**src/rtl/serial_add_pkg.sv**
```systemverilog
// Shared types for the bit-serial add sequencer.
// Defines the FSM state encoding and the default width.
package serial_add_pkg;

  typedef enum logic [1:0] {
    S_IDLE = 2'd0,
    S_RUN  = 2'd1,
    S_DONE = 2'd2
  } state_t;

  localparam int DEF_WIDTH = 8;

  // Bits needed to count 0..w, so w=1 still gets a 1-bit counter.
  function automatic int cnt_w(input int w);
    return $clog2(w + 1);
  endfunction

endpackage

```
**src/rtl/fa_slice.sv**
```systemverilog
// One-bit full adder built from two half-adder stages.
// Purely combinational; the sequencer instances it once.
module fa_slice (
  input  logic a,
  input  logic b,
  input  logic cin,
  output logic s,
  output logic cout
);

  logic h1_s;
  logic h1_c;
  logic h2_c;

  assign h1_s = a ^ b;
  assign h1_c = a & b;
  assign s    = h1_s ^ cin;
  assign h2_c = h1_s & cin;
  assign cout = h1_c | h2_c;

endmodule

```
**src/rtl/serial_add_seq.sv**
```systemverilog
// Bit-serial add sequencer: one operand bit pair per clock through fa_slice.
// Define SERIAL_ADD_SUB_EN to add the sub port (A-B by two's complement).
module serial_add_seq
  import serial_add_pkg::*;
#(
  parameter int WIDTH = DEF_WIDTH
) (
  input  logic             clk,
  input  logic             rst,
  input  logic             start_valid,
  output logic             start_ready,
  input  logic [WIDTH-1:0] op_a,
  input  logic [WIDTH-1:0] op_b,
`ifdef SERIAL_ADD_SUB_EN
  input  logic             sub,
`endif
  output logic [WIDTH-1:0] sum,
  output logic             cout,
  output logic             done_valid,
  input  logic             done_ready,
  output logic             busy
);

  localparam int CW = cnt_w(WIDTH);

  state_t           state_q;
  logic [WIDTH-1:0] a_q;
  logic [WIDTH-1:0] b_q;
  logic [WIDTH-1:0] sum_q;
  logic [WIDTH-1:0] sum_nx;
  logic [CW-1:0]    cnt_q;
  logic             carry_q;
  logic             cout_q;
  logic             done_valid_q;
  logic             busy_q;
  logic             start_ready_q;
  logic             b_bit;
  logic             fa_s;
  logic             fa_co;
  logic             last;
  logic             init_c;

`ifdef SERIAL_ADD_SUB_EN
  logic sub_q;
  assign b_bit  = b_q[0] ^ sub_q;
  assign init_c = sub;
`else
  assign b_bit  = b_q[0];
  assign init_c = 1'b0;
`endif

  fa_slice u_fa (
    .a    (a_q[0]),
    .b    (b_bit),
    .cin  (carry_q),
    .s    (fa_s),
    .cout (fa_co)
  );

  // New bit enters at the MSB so the LSB-first stream lands in place.
  always_comb begin
    sum_nx = sum_q >> 1;
    sum_nx[WIDTH-1] = fa_s;
  end

  assign last = (cnt_q == CW'(WIDTH - 1));

  always_ff @(posedge clk) begin
    if (rst) begin
      state_q       <= S_IDLE;
      a_q           <= '0;
      b_q           <= '0;
      sum_q         <= '0;
      cnt_q         <= '0;
      carry_q       <= 1'b0;
      cout_q        <= 1'b0;
      done_valid_q  <= 1'b0;
      busy_q        <= 1'b0;
      start_ready_q <= 1'b1;
`ifdef SERIAL_ADD_SUB_EN
      sub_q         <= 1'b0;
`endif
    end else begin
      unique case (state_q)
        S_IDLE: begin
          if (start_valid) begin
            a_q           <= op_a;
            b_q           <= op_b;
            sum_q         <= '0;
            cnt_q         <= '0;
            carry_q       <= init_c;
            start_ready_q <= 1'b0;
            busy_q        <= 1'b1;
            state_q       <= S_RUN;
`ifdef SERIAL_ADD_SUB_EN
            sub_q         <= sub;
`endif
          end
        end
        S_RUN: begin
          a_q     <= a_q >> 1;
          b_q     <= b_q >> 1;
          sum_q   <= sum_nx;
          carry_q <= fa_co;
          cnt_q   <= cnt_q + CW'(1);
          if (last) begin
            cout_q       <= fa_co;
            done_valid_q <= 1'b1;
            state_q      <= S_DONE;
          end
        end
        S_DONE: begin
          if (done_ready) begin
            done_valid_q  <= 1'b0;
            busy_q        <= 1'b0;
            start_ready_q <= 1'b1;
            state_q       <= S_IDLE;
          end
        end
        default: begin
          state_q <= S_IDLE;
        end
      endcase
    end
  end

  assign start_ready = start_ready_q;
  assign sum         = sum_q;
  assign cout        = cout_q;
  assign done_valid  = done_valid_q;
  assign busy        = busy_q;

endmodule
```
**config.mk**
```make
export PLATFORM = asap7
export DESIGN_NAME = serial_add_seq
export DESIGN_NICKNAME = d
export VERILOG_FILES = /design/src/rtl/serial_add_pkg.sv /design/src/rtl/fa_slice.sv /design/src/rtl/serial_add_seq.sv
export SDC_FILE = /design/constraint.sdc
export NUM_CORES = 1
export LEC_CHECK = 0
export ABC_AREA = 1
export BUFFER_PORTS_ARGS = -buffer_cell BUFx2_ASAP7_75t_R
export CAP_MARGIN = 20
export CORE_UTILIZATION = 51
export CORNER = TC
export CTS_CLUSTER_SIZE = 28
export DETAILED_ROUTE_END_ITERATION = 8
export PLACE_DENSITY = 0.77
export REMOVE_ABC_BUFFERS = 1
export SETUP_SLACK_MARGIN = 50.0
export SLEW_MARGIN = 0
export SYNTH_ARGS = -nofsm -noshare
export SYNTH_HDL_FRONTEND = slang
export SYNTH_HIERARCHICAL = 1
export SYNTH_MINIMUM_KEEP_SIZE = 0
export SYNTH_SLANG_ARGS = --single-unit
```
**constraint.sdc**
```tcl
# times in ps, capacitances in fF
create_clock -name clk -period 170 [get_ports clk]
set_input_delay 8.5 -clock clk [delete_from_list [all_inputs] [get_ports clk]]
set_output_delay 8.5 -clock clk [all_outputs]
set_load 10 [all_outputs]
```
==> impl_metrics.tcl <==
set metrics [dict create \
    outcome "complete, but fails checks" \
    failed_checks "setup timing" \
    grt_pass1_wl_um 799 \
    cts_made_buffers 5 \
    arrival_ps 235 \
    fin_cells 355 \
    synthToLayoutAreaGrowth_pct 48.7 \
    synth_top_area_cell "DFFHQNx1" \
    chipWidth_um 9.04 \
    synth_area_leaders "DFFHQNx1 40%, AOI21x1 16%, NOR2x1 11%" \
    num_io_pins 32 \
    p_seq_share_pct 44.1 \
    worst_slew_pin_slew_ps 63.2 \
    portBuffers 31 \
    synthArstFlopShare_pct 0 \
    num_vias 1974 \
    overflow 0 \
    netlist_area_um2 25.3 \
    yosysMostFrequentCell "DFFHQNx1" \
    synth_comb_area_leader "compound AO/OA/AOI/OAI gates" \
    yosys-top-cells-count "35 x DFFHQNx1, 34 x AOI21x1, 32 x NOR2x1" \
    path_max_fanout 11 \
    drt-initial-drc-count 23 \
    drt-vias-per-instance 5.56 \
    internal-power_w 0.000447 \
    clkPwrFrac_pct 31.0 \
    design_area_um2 37.6 \
    setup_violations 35 \
    detail_route.wl_per_cell_um 1.36 \
    syn_avg_cell_area_um2 0.132 \
    dp_cells 285 \
    start_util_pct 53.7 \
    switching_share_pct 28.0 \
    hold_viol 0 \
    wirelength_m2_um 170 \
    grt_use_total_pct 7.81 \
    cts_max_path_buffers 2 \
    h-tree-depth 2 \
    worstPathRequired_ps 211 \
    diodes 0 \
    peakVddDrop_mv 5.93 \
    combPwrFrac_pct 24.9 \
    period_share_pct 114 \
    coreArea_um2 47.0 \
    ys.flop_type "DFFHQNx1" \
    power_switching_w 0.000174 \
    critPathKind "register to register" \
    clock_latency_ps 52 \
    cpPeakStageDelay_ps 67 \
    wl_m4_um 37 \
    hpwlAfterDp_um 308 \
    dpl_cell_area_um2 30.2 \
    slew_headroom_pct 80.2 \
    rows 25 \
    cts_tree "built" \
    ys_ff_latch 35 \
    power.density_nw_per_um2 16500 \
    critical-path-top-delay-family "flip-flops" \
    fillers 227 \
    setup_ws_ps -24.0 \
    worstSetupEndpointType "register" \
    final_nets 325 \
    grt_max_degree 16 \
    regArea_um2 10.2 \
    synth_top_area_share_pct 40.4 \
    hold_class "input port to register" \
    fin_crit_ps 194 \
    setup-tns-final_ps -665 \
    clock_tree.root_cell "BUFx2" \
    cp.buffers_inverters 2 \
    die-height_um 9.04 \
    cts.clk_slew.worst_paths_ps 35 \
    synth-simple-area-share_pct 16.8 \
    synth_fa_ha_area_share_pct 0.808 \
    final_layout_size_suffix_gt1_share_pct 52.1 \
    cap_violations 0 \
    yosysWarnings 33 \
    path_cells "INVx3, OAI21x1, BUFx3, AO22x2" \
    final.setup_skew_ps 5.02 \
    die_area_um2 81.7 \
    dr_wl_m3_um 260 \
    wl_um 482 \
    synth-seq-area-share_pct 40.4 \
    remaining_drc_errors 0 \
    rsz0062_at_grt "yes" \
    multi_input_area_um2 12.9 \
    cp_slowest_cell "DFFHQNx1" \
    synth-xor-area-share_pct 0.635 \
    startpoint_type "register" \
    fmax_mhz 5150 \
    first_pass_iters 2 \
    synth_cell_types 24 \
    antenna_left 0 \
    slew_viol_final 0 \
    post-place-ws_ps -23.6 \
    postSynthCellCount 191 \
    p_leak_nw 38.8 \
    synth_compound_area_share_pct 31.0 \
    first_global_vias 1981 \
    place.gp.congestion 0.487 \
    cts_sinks 35 \
]
-- power groups by stage --
stage	combinational (W)	sequential, W	clock, W
after floorplan	0.0000810	0.000283	0
after global placement	0.000127	0.000284	0
after detailed placement	0.000128	0.000284	0
after CTS	0.000149	0.000273	0.000195
after global routing	0.000161	0.000274	0.000201
final	0.000155	0.000274	0.000193
-- metal layers --
layer,GRT usage (%),part of all wire (%)
M7,0,0
M6,0,0
M5,2.34,3.1
M4,3.44,7.7
M3,16.5,54
M2,15.5,35
-- cells in the final DEF (no fill, tap or decap), drive strengths merged --
| cell type | count |
|---|---|
| BUF | 125 |
| OA21 | 4 |
| OR3 | 1 |
| XOR2 | 1 |
| NAND2 | 8 |
| INV | 27 |
| FA | 1 |
| AND3 | 2 |
| AO21 | 16 |
| AND2 | 2 |
| AO22 | 9 |
| OAI21 | 4 |
| NAND3 | 1 |
| AOI21 | 34 |
| DFFHQN | 35 |
| OR2 | 1 |
| NOR2 | 32 |
| AOI22 | 2 |
-- worst paths after layout --
check | from | to | slack (ps) | depth (start not counted)
worst min-delay path | rst | b_q[6] | 3 | 4
worst max register to register | state_q[0] | sum[5] | -24 | 4
worst max-delay path | state_q[0] | sum[5] | -24 | 4
worst min register to register | start_ready | start_ready | 64 | 2
-- worst reg2reg max path: stages (launching register included) --
cell and delay [ps]:
DFFHQNx1 67, INVx3 15, OAI21x1 33, BUFx3 40, AO22x2 27
-- final cells by class --
| class | instances | share of cell area [%] |
|---|---|---|
| well taps | 50 | 3.88 |
| inverters | 27 | 3.76 |
| clock buffers | 8 | 2.76 |
| repair buffers | 117 | 28.2 |
| flip-flops and latches | 35 | 27.2 |
| multi-input cells | 118 | 34.2 |
-- stage by stage --
stage	power [W]	util, %	hold slack (ps)
2_1_floorplan	0.000364	-	3.21
3_3_place_gp	0.000411	64.3	33.1
3_5_place_dp	0.000412	64.3	32.5
4_1_cts	0.000618	77.0	1.08
5_1_grt	0.000637	79.9	0.0727
6_report	0.000621	79.9	2.62
-- state kept, by name (all words and copies together) (netlist names) --
signal,count
carry_q,1
start_ready,1
cout,1
b_q,8
done_valid,1
busy,1
cnt_q,4
a_q,8
sum,8
state_q,2
-- logic make-up after synthesis --
group,Yosys count
AO/OA/AOI/OAI,69
XOR/XNOR,1
adder cells (fa/ha/maj),1
flip-flops,35
buffers and inverters,38
AND/OR/NAND/NOR,47
-- timing repair --
| action | CTS | global route |
|---|---|---|
| pin swaps | 13 | 4 |
| hold endpoints to repair | 21 | 0 |
| hold buffers | 36 | 0 |
| endpoints found under the setup margin | 47 | 47 |
| setup buffers | 13 | 13 |
| gates resized for setup | 44 | 7 |
(Power assumes the default switching activity.)
